[src/rtl/mc_seq_ctrl_ws.sv]
// Multi-cycle MIPS control sequencer with memory wait states and a registered exception cause.
// Optional memory-timeout watchdog is compiled in with `define SEQ_MEM_TIMEOUT_EN.
module mc_seq_ctrl_ws #(
    parameter int TIMEOUT_CYCLES = 16
) (
    input  logic       CLK,
    input  logic       RST,
    input  logic [5:0] Opcode,
    input  logic [5:0] Funct,
    input  logic       OF_OUT,
    input  logic       BF_OUT,
    input  logic       MEM_READY,
    output logic       PC_EN,
    output logic [2:0] PC_SEL,
    output logic       IorD,
    output logic       MEM_OE,
    output logic       MEM_WS,
    output logic       IR_EN,
    output logic [1:0] Reg_Dest,
    output logic [2:0] MEMtoREG,
    output logic       REG_WS,
    output logic       SIGNEXT_SEL,
    output logic       ALU_SEL1,
    output logic [2:0] ALU_SEL2,
    output logic [2:0] ALU_OP,
    output logic       PCWrite_BEQ,
    output logic       PCWrite_BNE,
    output logic       EPC_EN,
    output logic       CAUSE_EN,
    output logic [1:0] CAUSE_CODE,
    output logic [3:0] STATE
);

    typedef enum logic [3:0] {
        S_FETCH    = 4'd0,
        S_DECODE   = 4'd1,
        S_EXEC_R   = 4'd2,
        S_WB_R     = 4'd3,
        S_EXEC_I   = 4'd4,
        S_WB_I     = 4'd5,
        S_MEM_ADDR = 4'd6,
        S_MEM_RD   = 4'd7,
        S_LOAD_WB  = 4'd8,
        S_MEM_WR   = 4'd9,
        S_BRANCH   = 4'd10,
        S_JUMP     = 4'd11,
        S_JUMPR    = 4'd12,
        S_EXC      = 4'd13
    } state_t;

    state_t     state, state_nx;
    logic [1:0] cause_q, cause_nx;
    logic       in_mem;
    logic       timeout;

    if (TIMEOUT_CYCLES < 1) begin : g_bad_timeout
        $error("TIMEOUT_CYCLES must be at least 1");
    end

    // Memory handshake: a strobe (MEM_OE/MEM_WS) is raised in FETCH, MEM_RD or MEM_WR and held
    // steady; the access completes in the first cycle MEM_READY is high, and MEM_READY is ignored elsewhere.
    assign in_mem = (state == S_FETCH) || (state == S_MEM_RD) || (state == S_MEM_WR);

`ifdef SEQ_MEM_TIMEOUT_EN
    localparam int CW = $clog2(TIMEOUT_CYCLES + 1);
    logic [CW-1:0] wait_cnt;

    always_ff @(posedge CLK) begin
        if (RST)
            wait_cnt <= '0;
        else if (in_mem && !MEM_READY)
            wait_cnt <= wait_cnt + CW'(1);
        else
            wait_cnt <= '0;
    end

    // Fires in the last permitted wait cycle, so the access gets exactly TIMEOUT_CYCLES wait cycles.
    assign timeout = in_mem && !MEM_READY && (wait_cnt == CW'(TIMEOUT_CYCLES - 1));
`else
    assign timeout = 1'b0;
`endif

    always_ff @(posedge CLK) begin
        if (RST) begin
            state   <= S_FETCH;
            cause_q <= 2'b00;
        end else begin
            state <= state_nx;
            if (state_nx == S_EXC)
                cause_q <= cause_nx;
        end
    end

    always_comb begin
        state_nx    = state;
        cause_nx    = cause_q;
        PC_EN       = 1'b0;
        PC_SEL      = 3'b000;
        IorD        = 1'b0;
        MEM_OE      = 1'b0;
        MEM_WS      = 1'b0;
        IR_EN       = 1'b0;
        Reg_Dest    = 2'b00;
        MEMtoREG    = 3'b000;
        REG_WS      = 1'b0;
        SIGNEXT_SEL = 1'b0;
        ALU_SEL1    = 1'b0;
        ALU_SEL2    = 3'b000;
        ALU_OP      = 3'b000;
        PCWrite_BEQ = 1'b0;
        PCWrite_BNE = 1'b0;
        EPC_EN      = 1'b0;
        CAUSE_EN    = 1'b0;
        if (!RST) begin
            case (state)
                S_FETCH: begin
                    MEM_OE   = 1'b1;
                    ALU_SEL2 = 3'b001;
                    IR_EN    = MEM_READY;
                    PC_EN    = MEM_READY;
                    if (MEM_READY)
                        state_nx = S_DECODE;
                    else if (timeout) begin
                        state_nx = S_EXC;
                        cause_nx = 2'b10;
                    end
                end
                S_DECODE: begin
                    ALU_SEL2    = 3'b011;
                    SIGNEXT_SEL = 1'b1;
                    case (Opcode)
                        6'b000000: state_nx = (Funct == 6'b001000) ? S_JUMPR : S_EXEC_R;
                        6'b000010: state_nx = S_JUMP;
                        6'b000100, 6'b000101: state_nx = S_BRANCH;
                        6'b001000, 6'b001001, 6'b001010,
                        6'b001100, 6'b001101, 6'b001110: state_nx = S_EXEC_I;
                        6'b100011, 6'b101011: state_nx = S_MEM_ADDR;
                        default: begin
                            state_nx = S_EXC;
                            cause_nx = 2'b01;
                        end
                    endcase
                end
                S_EXEC_R: begin
                    ALU_SEL1 = 1'b1;
                    ALU_OP   = 3'b010;
                    // Invalid-operation outranks overflow; only the trapping add/sub (Funct[0]==0) overflow.
                    if (BF_OUT) begin
                        state_nx = S_EXC;
                        cause_nx = 2'b01;
                    end else if (OF_OUT && !Funct[0]) begin
                        state_nx = S_EXC;
                        cause_nx = 2'b00;
                    end else
                        state_nx = S_WB_R;
                end
                S_WB_R: begin
                    Reg_Dest = 2'b01;
                    REG_WS   = 1'b1;
                    state_nx = S_FETCH;
                end
                S_EXEC_I: begin
                    ALU_SEL1    = 1'b1;
                    ALU_SEL2    = 3'b010;
                    SIGNEXT_SEL = !Opcode[2];
                    case (Opcode)
                        6'b001010: ALU_OP = 3'b011;
                        6'b001100: ALU_OP = 3'b100;
                        6'b001101: ALU_OP = 3'b101;
                        6'b001110: ALU_OP = 3'b110;
                        default:   ALU_OP = 3'b000;
                    endcase
                    if (OF_OUT && Opcode == 6'b001000) begin
                        state_nx = S_EXC;
                        cause_nx = 2'b00;
                    end else
                        state_nx = S_WB_I;
                end
                S_WB_I: begin
                    REG_WS   = 1'b1;
                    state_nx = S_FETCH;
                end
                S_MEM_ADDR: begin
                    ALU_SEL1    = 1'b1;
                    ALU_SEL2    = 3'b010;
                    SIGNEXT_SEL = 1'b1;
                    state_nx    = Opcode[3] ? S_MEM_WR : S_MEM_RD;
                end
                S_MEM_RD: begin
                    IorD   = 1'b1;
                    MEM_OE = 1'b1;
                    if (MEM_READY)
                        state_nx = S_LOAD_WB;
                    else if (timeout) begin
                        state_nx = S_EXC;
                        cause_nx = 2'b10;
                    end
                end
                S_LOAD_WB: begin
                    MEMtoREG = 3'b001;
                    REG_WS   = 1'b1;
                    state_nx = S_FETCH;
                end
                S_MEM_WR: begin
                    IorD   = 1'b1;
                    MEM_WS = 1'b1;
                    if (MEM_READY)
                        state_nx = S_FETCH;
                    else if (timeout) begin
                        state_nx = S_EXC;
                        cause_nx = 2'b10;
                    end
                end
                S_BRANCH: begin
                    ALU_SEL1    = 1'b1;
                    ALU_OP      = 3'b001;
                    PC_SEL      = 3'b001;
                    PCWrite_BEQ = !Opcode[0];
                    PCWrite_BNE = Opcode[0];
                    state_nx    = S_FETCH;
                end
                S_JUMP: begin
                    PC_EN    = 1'b1;
                    PC_SEL   = 3'b010;
                    state_nx = S_FETCH;
                end
                S_JUMPR: begin
                    PC_EN    = 1'b1;
                    PC_SEL   = 3'b011;
                    state_nx = S_FETCH;
                end
                S_EXC: begin
                    EPC_EN   = 1'b1;
                    CAUSE_EN = 1'b1;
                    PC_EN    = 1'b1;
                    PC_SEL   = 3'b100;
                    state_nx = S_FETCH;
                end
                default: begin
                    state_nx = S_EXC;
                    cause_nx = 2'b01;
                end
            endcase
        end
    end

    assign STATE      = RST ? 4'd0 : state;
    assign CAUSE_CODE = RST ? 2'b00 : cause_q;

endmodule

[config.mk]
export PLATFORM = asap7
export DESIGN_NAME = mc_seq_ctrl_ws
export DESIGN_NICKNAME = d
export VERILOG_FILES = /design/src/rtl/mc_seq_ctrl_ws.sv
export SDC_FILE = /design/constraint.sdc
export NUM_CORES = 1
export LEC_CHECK = 0
export BUFFER_PORTS_ARGS = -buffer_cell BUFx2_ASAP7_75t_R
export CORE_MARGIN = 1
export CORE_UTILIZATION = 55
export CORNER = TC
export CTS_CLUSTER_DIAMETER = 30
export DETAILED_ROUTE_END_ITERATION = 16
export PLACE_DENSITY_LB_ADDON = 0.3
export SETUP_SLACK_MARGIN = 20.0
export SYNTH_ARGS = -nofsm -noshare
export SYNTH_HDL_FRONTEND = slang
export SYNTH_SLANG_ARGS = --single-unit
[constraint.sdc]
# times in ps, capacitances in fF
create_clock -name CLK -period 440 [get_ports CLK]
set_clock_uncertainty 5 [all_clocks]
set_input_delay 110 -clock CLK [delete_from_list [all_inputs] [get_ports CLK]]
set_output_delay 110 -clock CLK [all_outputs]
set_load 1 [all_outputs]
======== Word-level counts from Yosys, hierarchy flattened ========
Cells that the tools add are included.
operators by class
  add/sub/neg operators ................... 0
  $mul .................................... 0
  divide/modulo/power cells ............... 0
  magnitude comparators ................... 0
  equal/unequal tests ..................... 29
  shifts and indexed selects .............. 0
  multiplexer cells ....................... 51
  bitwise operators ....................... 1
  reduce and logical (&&, ||, !) cells .... 21
operators by type and width
  operator                                                         count
  6-bit by 4-bit == test with 1-bit output, second input constant  7
  4-bit 2-to-1 mux                                                 10
  4-bit one-hot mux with 8 select lines                            1
  4-bit == test, second input constant                             7
  1-bit 2-to-1 mux                                                 24
  3-bit one-hot mux with 4 select lines                            2
  4-bit one-hot mux with 5 select lines                            1
  4-bit by 3-bit == test with 1-bit output, second input constant  4
  6-bit by 3-bit == test with 1-bit output, second input constant  2
  6-bit == test, second input constant                             2
  2-bit 2-to-1 mux                                                 6
  12-bit OR reduction                                              1
  2-bit OR reduction                                               6
  11-bit OR reduction                                              1
  3-bit one-hot mux with 3 select lines                            1
  4-bit by 2-bit == test with 1-bit output, second input constant  2
  2-bit one-hot mux with 4 select lines                            1
  7-bit OR reduction                                               1
  6-bit by 2-bit == test with 1-bit output, second input constant  1
  6-bit zero test                                                  1
  3-bit 2-to-1 mux                                                 2
  2-bit one-hot mux with 3 select lines                            1
  3-bit OR reduction                                               2
  6-bit OR reduction                                               1
  other kinds (10)                                                 15
storage, ports and cells
  register bits ........................... 6
  bits in latches ......................... 0
  bits in writable memories ............... 0
  ROM bits ................................ 0
  input bits .............................. 17
  output and inout bits ................... 32
  logic and storage cells ................. 104
  memories kept ........................... 0

======== Longest topological paths before layout ========
Gate-level depths: netlist (run 1).
  word-level depth ........................ 8
  depth in mapped cells ................... 6
  gate-level depth less buffers ........... 5

======== Least setup slack after synthesis (run 1) ========
No wires, ideal clock.
  path type ............................... input-to-output
  start ................................... in RST
  end ..................................... out PC_EN
  data arrival time ....................... 246.1 ps
  data required time ...................... 325.0 ps
  slack ................................... 78.9 ps
  cell stages on the path ................. 5
  path buffers ............................ 1
  cell sequence ........................... BUFx2 -> INVx1 -> AND2x2 -> AND5x1 -> OR3x1
between the ends
  word-level cells in the longest chain between the ends .. 1
ends and longest elaborated chain
  item              RTL line  text
  from (decl)       7         input logic RST,
  1-bit 2-to-1 mux  114       if (!RST) begin
  to (decl)         13        output logic PC_EN,
No other way between the ends.

======== Worst setup path in the final report (run 1) ========
  start ................................... reg state[0]
  end ..................................... out PC_EN
between the ends
  word-level cells in the longest chain between the ends .. 4
  elaborated cells between the ends (all ways) .. 7
  classes of those cells .................. eq/ne: 3; mux: 2; reduce/logical: 2
ends and longest elaborated chain
  item                                       RTL line  text
  from (decl)                                51        state_t state, state_nx;
  from (signal assigned)                     88        state <= state_nx;
  4-bit == test                              115       case (state)
  3-bit OR reduction (no source line)        n/a
  1-bit one-hot mux with 2 select lines (*)  115
  1-bit 2-to-1 mux (*)                       114
Every way passes the cells marked *; elsewhere a longest branch is shown, timed or not.

==> out/metrics.csv, run 1 <==
stage;metric;value;unit
clock_tree;worstSkewPairLatency;37;ps
cells_and_area;n_fill_cell;177;
logic_synthesis;yosys_register_bits;5;
clock_tree;holdBufCountCts;0;
clock_tree;cts_buffer_depth;2;
worst_setup_path;path_class;flop to output port;
cells_and_area;diodes;0;
sta;finalHoldViolations;0;
grt;grt_max_degree;24;
logic_synthesis;synth_top_area_frac;0.0891;
logic_synthesis;syn_avg_cell_area;0.0994;sq um
floorplan;rows;20;
cells_and_area;fin_nets;220;
clock_tree;cts_setup_buffers;0;
sta;slew_violations;0;
sta;relSlewSlack;0.794;
grt;gr-total-overflow;0;
floorplan;fp.coreArea;29.5;sq um
cells_and_area;synthToLayoutAreaGrowth;20.7;%
clock_tree;cts_resized;0;
worst_setup_path;r2r_slack;147;ps
floorplan;die_area;56.4;sq um
run_status;status;finished, final reports clean;
route;first_pass_iters;2;
worst_setup_path;r2r_cells;6;
sta;worst_pin_slew;65.9;ps
worst_hold_path;min_to;cause_q[0]$_SDFFE_PP0P_;
worst_setup_path;startpoint_type;flop;
cells_and_area;multi_input_area;12.8;sq um
logic_synthesis;synth_area;16.7;sq um
sta;fin_crit;399;ps
sta;finalCritPeriodShare;0.907;
placed_design;portBuffers;43;
logic_synthesis;synth_warnings;1;
floorplan;io_pins;49;
logic_synthesis;synth_top_cell_by_area;OR3x1;
grt;grt_pass1_wl;640;microns
grt;grt_pass1_vias;1560;
power;power;0.110;mW
worst_setup_path;setup.worst_path.end_class;output port;
logic_synthesis;async_reset_ff_frac;0;
route;routed_via_density;6.99;
route;ant_nets;0;
logic_synthesis;synth_ff_type;DFFHQNx1;
worst_setup_path;r2r_end;cause_q[0]$_SDFFE_PP0P_;
clock_tree;tritoncts;built;
logic_synthesis;yosys-top-cells-area;OR3x1 8.9%, BUFx2 8.7%, DFFHQNx1 8.7%;
route;route.m4.wl;42;microns
placed_design;dp_hpwl;320;microns
logic_synthesis;ys_types;28;
floorplan;start_util;0.567;
route;wl_m3;198;microns
route;drt-wirelength-per-cell;1.62;microns
power;leakage;18.1;nW
clock_tree;htreeDepth;1;
floorplan;chipHeight;7.51;microns
worst_setup_path;cp.arrival;284;ps
cells_and_area;drive_above_1_share;0.381;
sta;fmax;2.51;GHz
clock_tree;cts_buffers;3;
cells_and_area;seqCellArea;1.46;sq um
route;initialDrtViolationCount;55;
clock_tree;clock-root-buffer;BUFx2;
sta;final-setup-viol-count;0;
logic_synthesis;synthCells;168;
clock_tree;clk_pin_slew;12;ps
power;pwr_density_cell;5470;mW/mm^2
worst_setup_path;critPathRequiredTime;325;ps
grt;grt_use_total;0.0818;
route;m2_length;123;microns
worst_hold_path;hp-class;flop to flop;
clock_tree;clock_sinks;5;
worst_setup_path;cp_max_fo;23;
worst_hold_path;hold_start;cause_q[0]$_SDFFE_PP0P_;
route;vias;1692;
route;drt-total-wl;392;microns
job;cap_violations;0;
logic_synthesis;yosysMostFrequentCell;BUFx2;
worst_setup_path;r2r_start;state[0]$_SDFF_PP0_;
power;ir_drop;3.75;mV
logic_synthesis;synth_seq_area_share;0.0873;
logic_synthesis;synthTopCellsByCount;20 x BUFx2, 17 x OR3x1, 15 x AND3x1;
worst_hold_path;min_delay_path_depth;1;
route;drcViolationCount;0;
sta;fin_tns_setup;0;ps
sta;rsz0062_at_grt;no;
placed_design;gp_congestion;0.494;
floorplan;fp.dieW;7.51;microns
## worst max path at each step
stage	from	slack, ps	depth (start not counted)	end
after global routing	state[0]$_SDFF_PP0_	36	6	PC_EN
after detailed placement	RST	54	6	PC_EN
after CTS	state[0]$_SDFF_PP0_	46	6	PC_EN
after global placement	RST	57	6	PC_EN
after floorplan	RST	79	5	PC_EN
final	state[0]$_SDFF_PP0_	41	6	PC_EN
## cell families (layout without fill, tap and decap cells)
group / after synthesis / after routing / synth area share
simple gates: 79 / 79 / 0.433
compound gates: 47 / 47 / 0.335
buf+inv: 36 / 66 / 0.141
flops: 5 / 5 / 0.0873
other cells: 1 / 5 / 0.00262
## layer usage
layer,global-route usage,share of wire
M6,0,0
M4,0.0232,0.11
M5,0.0430,0.069
M2,0.167,0.31
M7,0,0
M3,0.164,0.51
## layout make-up
class / instances / share of cell area
clock buffer: 4 / 0.0145
inverter: 14 / 0.0304
multi-input combinational: 126 / 0.637
sequential: 5 / 0.0724
tap: 40 / 0.0579
tie: 5 / 0.0109
timing repair buffer: 48 / 0.177
## where the power goes
part	internal [mW]	switching, mW
logic	0.0336	0.0415
clock network	0.00910	0.00622
registers	0.0179	0.00192
total	0.0606	0.0496
## metrics by stage
| stage | hold slack (ps) | util | cells | instance area [sq um] | setup WS (ps) |
|---|---|---|---|---|---|
| floorplan | 56.4 | - | 172 | 16.9 | 78.9 |
| global placement | 58.7 | 0.674 | 238 | 19.9 | 57.3 |
| detailed placement | 58.1 | 0.674 | 238 | 19.9 | 53.8 |
| CTS | 59.1 | 0.684 | 242 | 20.1 | 46.2 |
| global route | 62.6 | 0.684 | 242 | 20.1 | 35.6 |
| finish | 58.8 | 0.684 | 242 | 20.1 | 41.0 |
## worst max-delay path, cell delays in order, from the launching register on
cell and delay (ps):
DFFHQNx1 55, BUFx3 39, INVx1 40, OR3x1 29, AOI211x1 23, OR3x1 33, BUFx2 20
## flip-flops by register name, summed over array words and instances, names as in the netlist
name and count:
state 4, cause_q 1
## cell usage in the layout, fill, tap and decap left out, types with 5 or more instances in the layout
master / instances
AO21x1: 13
TIELOx1: 5
OR3x1: 17
INVx1: 14
AND2x2: 7
AOI21x1: 7
NAND2x1: 9
AND4x1: 8
DFFHQNx1: 5
OR4x1: 5
OA21x2: 8
BUFx3: 5
NOR2x1: 13
AND3x1: 15
BUFx2: 47
(Power assumes the default switching activity.)
==> run 2: changes to the inputs <==
--- a/config.mk
+++ b/config.mk
@@ -11,7 +11,7 @@
 export CORNER = TC
 export CTS_CLUSTER_DIAMETER = 30
 export DETAILED_ROUTE_END_ITERATION = 16
-export PLACE_DENSITY_LB_ADDON = 0.3
+export PLACE_DENSITY = 0.9
 export SETUP_SLACK_MARGIN = 20.0
 export SYNTH_ARGS = -nofsm -noshare
 export SYNTH_HDL_FRONTEND = slang
==> out/metrics.csv, run 2 (synthesis results as in run 1) <==
stage;metric;value;unit;change
sta;rsz0062_at_grt;no;;
worst_setup_path;setup.worst_path.end_class;output port;;
clock_tree;worstSkewPairLatency;35;ps;-2 ps
clock_tree;cts_setup_buffers;0;;unchanged
route;drt-total-wl;380;microns;-3.1%
route;drt-wirelength-per-cell;1.57;microns;-3.1%
sta;relSlewSlack;0.799;;+0.00521
floorplan;fp.dieW;7.51;microns;unchanged
cells_and_area;n_fill_cell;175;;-1.1%
sta;fmax;2.61;GHz;+3.9%
worst_hold_path;min_to;cause_q[0]$_SDFFE_PP0P_;;
grt;grt_max_degree;23;;-4.2%
clock_tree;clock_sinks;5;;unchanged
power;leakage;18.1;nW;unchanged
run_status;status;finished, final reports clean;;
grt;grt_use_total;0.0829;;+0.00103
cells_and_area;layout_common_cells;47 x BUFx2, 17 x OR3x1, 15 x AND3x1, 14 x INVx1;;
route;top_layer;M5;;
sta;slew_violations;0;;unchanged
floorplan;fp.coreArea;29.5;sq um;unchanged
floorplan;rows;20;;unchanged
route;first_pass_iters;4;;+2
worst_setup_path;r2r_slack;163;ps;+17 ps
sta;hold_slack;58.4;ps;-0.401 ps
worst_setup_path;cp.arrival;269;ps;-15 ps
clock_tree;clk_pin_slew;12;ps;about the same
cells_and_area;diodes;0;;unchanged
grt;grt_pass1_wl;636;microns;-0.63%
clock_tree;tritoncts;built;;
worst_hold_path;hp-class;flop to flop;;
cells_and_area;synthToLayoutAreaGrowth;20.7;%;unchanged
clock_tree;holdBufCountCts;0;;unchanged
placed_design;dp_hpwl;305;microns;-5.0%
cells_and_area;fin_nets;220;;unchanged
job;cap_violations;0;;unchanged
route;initialDrtViolationCount;51;;-7.3%
route;wl_m3;185;microns;-6.6%
clock_tree;htreeDepth;1;;unchanged
cells_and_area;stdcell_area;20.1;sq um;unchanged
clock_tree;cts_buffers;3;;unchanged
clock_tree;cts_resized;0;;unchanged
worst_setup_path;r2r_end;state[2]$_SDFF_PP0_;;
placed_design;gp_congestion;0.485;;-1.7%
route;route.m4.wl;54;microns;+29%
worst_setup_path;path_class;input port to output port;;
route;vias;1673;;-1.1%
route;routed_via_density;6.91;;-1.1%
cells_and_area;top_register;state;;
power;pwr_density_cell;5430;mW/mm^2;-0.77%
clock_tree;cts_buffer_depth;2;;unchanged
worst_setup_path;cp_max_fo;6;;-74%
placed_design;portBuffers;43;;unchanged
grt;gr-total-overflow;0;;unchanged
floorplan;chipHeight;7.51;microns;unchanged
sta;finalHoldViolations;0;;unchanged
sta;worst_pin_slew;64.2;ps;-1.67 ps
worst_setup_path;crit_start;RST;;
clock_tree;clock-root-buffer;BUFx2;;
route;ant_nets;0;;unchanged
floorplan;start_util;0.567;;unchanged
worst_setup_path;r2r_start;state[3]$_SDFF_PP0_;;
floorplan;io_pins;49;;unchanged
grt;grt_pass1_vias;1533;;-1.7%
worst_hold_path;hold_start;cause_q[0]$_SDFFE_PP0P_;;
worst_setup_path;critPathRequiredTime;325;ps;about the same
route;m2_length;115;microns;-6.5%
route;drcViolationCount;0;;unchanged
cells_and_area;largest_reg_flops;4;;unchanged
sta;fin_crit;384;ps;-15.1 ps
sta;finalCritPeriodShare;0.872;;-0.0343
worst_hold_path;min_delay_path_depth;1;;unchanged
worst_setup_path;startpoint_type;input port;;
cells_and_area;top_regs;state x4, cause_q x1;;
cells_and_area;drive_above_1_share;0.381;;unchanged
sta;final-setup-viol-count;0;;unchanged
cells_and_area;final_common_cell;BUFx2;;
power;ir_drop;4.32;mV;+15%
floorplan;die_area;56.4;sq um;unchanged
worst_setup_path;r2r_cells;6;;unchanged
placed_design;place_area;19.9;sq um;unchanged
sta;fin_tns_setup;0;ps;unchanged
## run 2: cell counts in the layout (fill, tap and decap cells not counted)
No cell type changed its count.
## run 2: per-layer routing
layer / vias up / track usage
M5: 0 / 0.0363
M6: 0 / 0
M3: 162 / 0.155
M2: 810 / 0.181
M1: 663 / -
M7: - / 0
M4: 38 / 0.0341
## run 2: final cells by class
class                           instances  area [sq um]  area share
Timing Repair Buffer                   48          3.57       0.177
Tie cell                                5         0.219      0.0109
Tap cell                               40          1.17      0.0579
Multi-Input combinational cell        126          12.8       0.637
Sequential cell                         5          1.46      0.0724
Clock buffer                            4         0.292      0.0145
Inverter                               14         0.612      0.0304
## run 2: power breakdown
part	internal (mW)	switching, mW	leakage [nW]
registers	0.0180	0.00213	1.12
logic	0.0335	0.0412	16.7
clock network	0.00909	0.00544	0.273
total	0.0606	0.0488	18.1
## run 2: stage by stage
step / cells / total power, mW / setup slack, ps / util
after floorplan: 172 / 0.0827 / 78.9 / -
after global placement: 238 / 0.0944 / 61.1 / 0.674
after detailed placement: 238 / 0.0948 / 58.1 / 0.674
after CTS: 242 / 0.109 / 57.9 / 0.684
after global routing: 242 / 0.114 / 50.6 / 0.684
final: 242 / 0.109 / 56.1 / 0.684
## run 2: worst max path at each step
stage,endpoint,slack (ps),cells after the start
finish,PC_EN,56,6
global route,PC_EN,51,6
CTS,PC_EN,58,6
detailed placement,PC_EN,58,6
global placement,PC_EN,61,6
floorplan,PC_EN,79,5
## run 2: critical path: stages
cell	delay, ps
BUFx2	23
INVx1	25
AND2x2	29
AND5x1	44
OR3x1	19
BUFx2	18
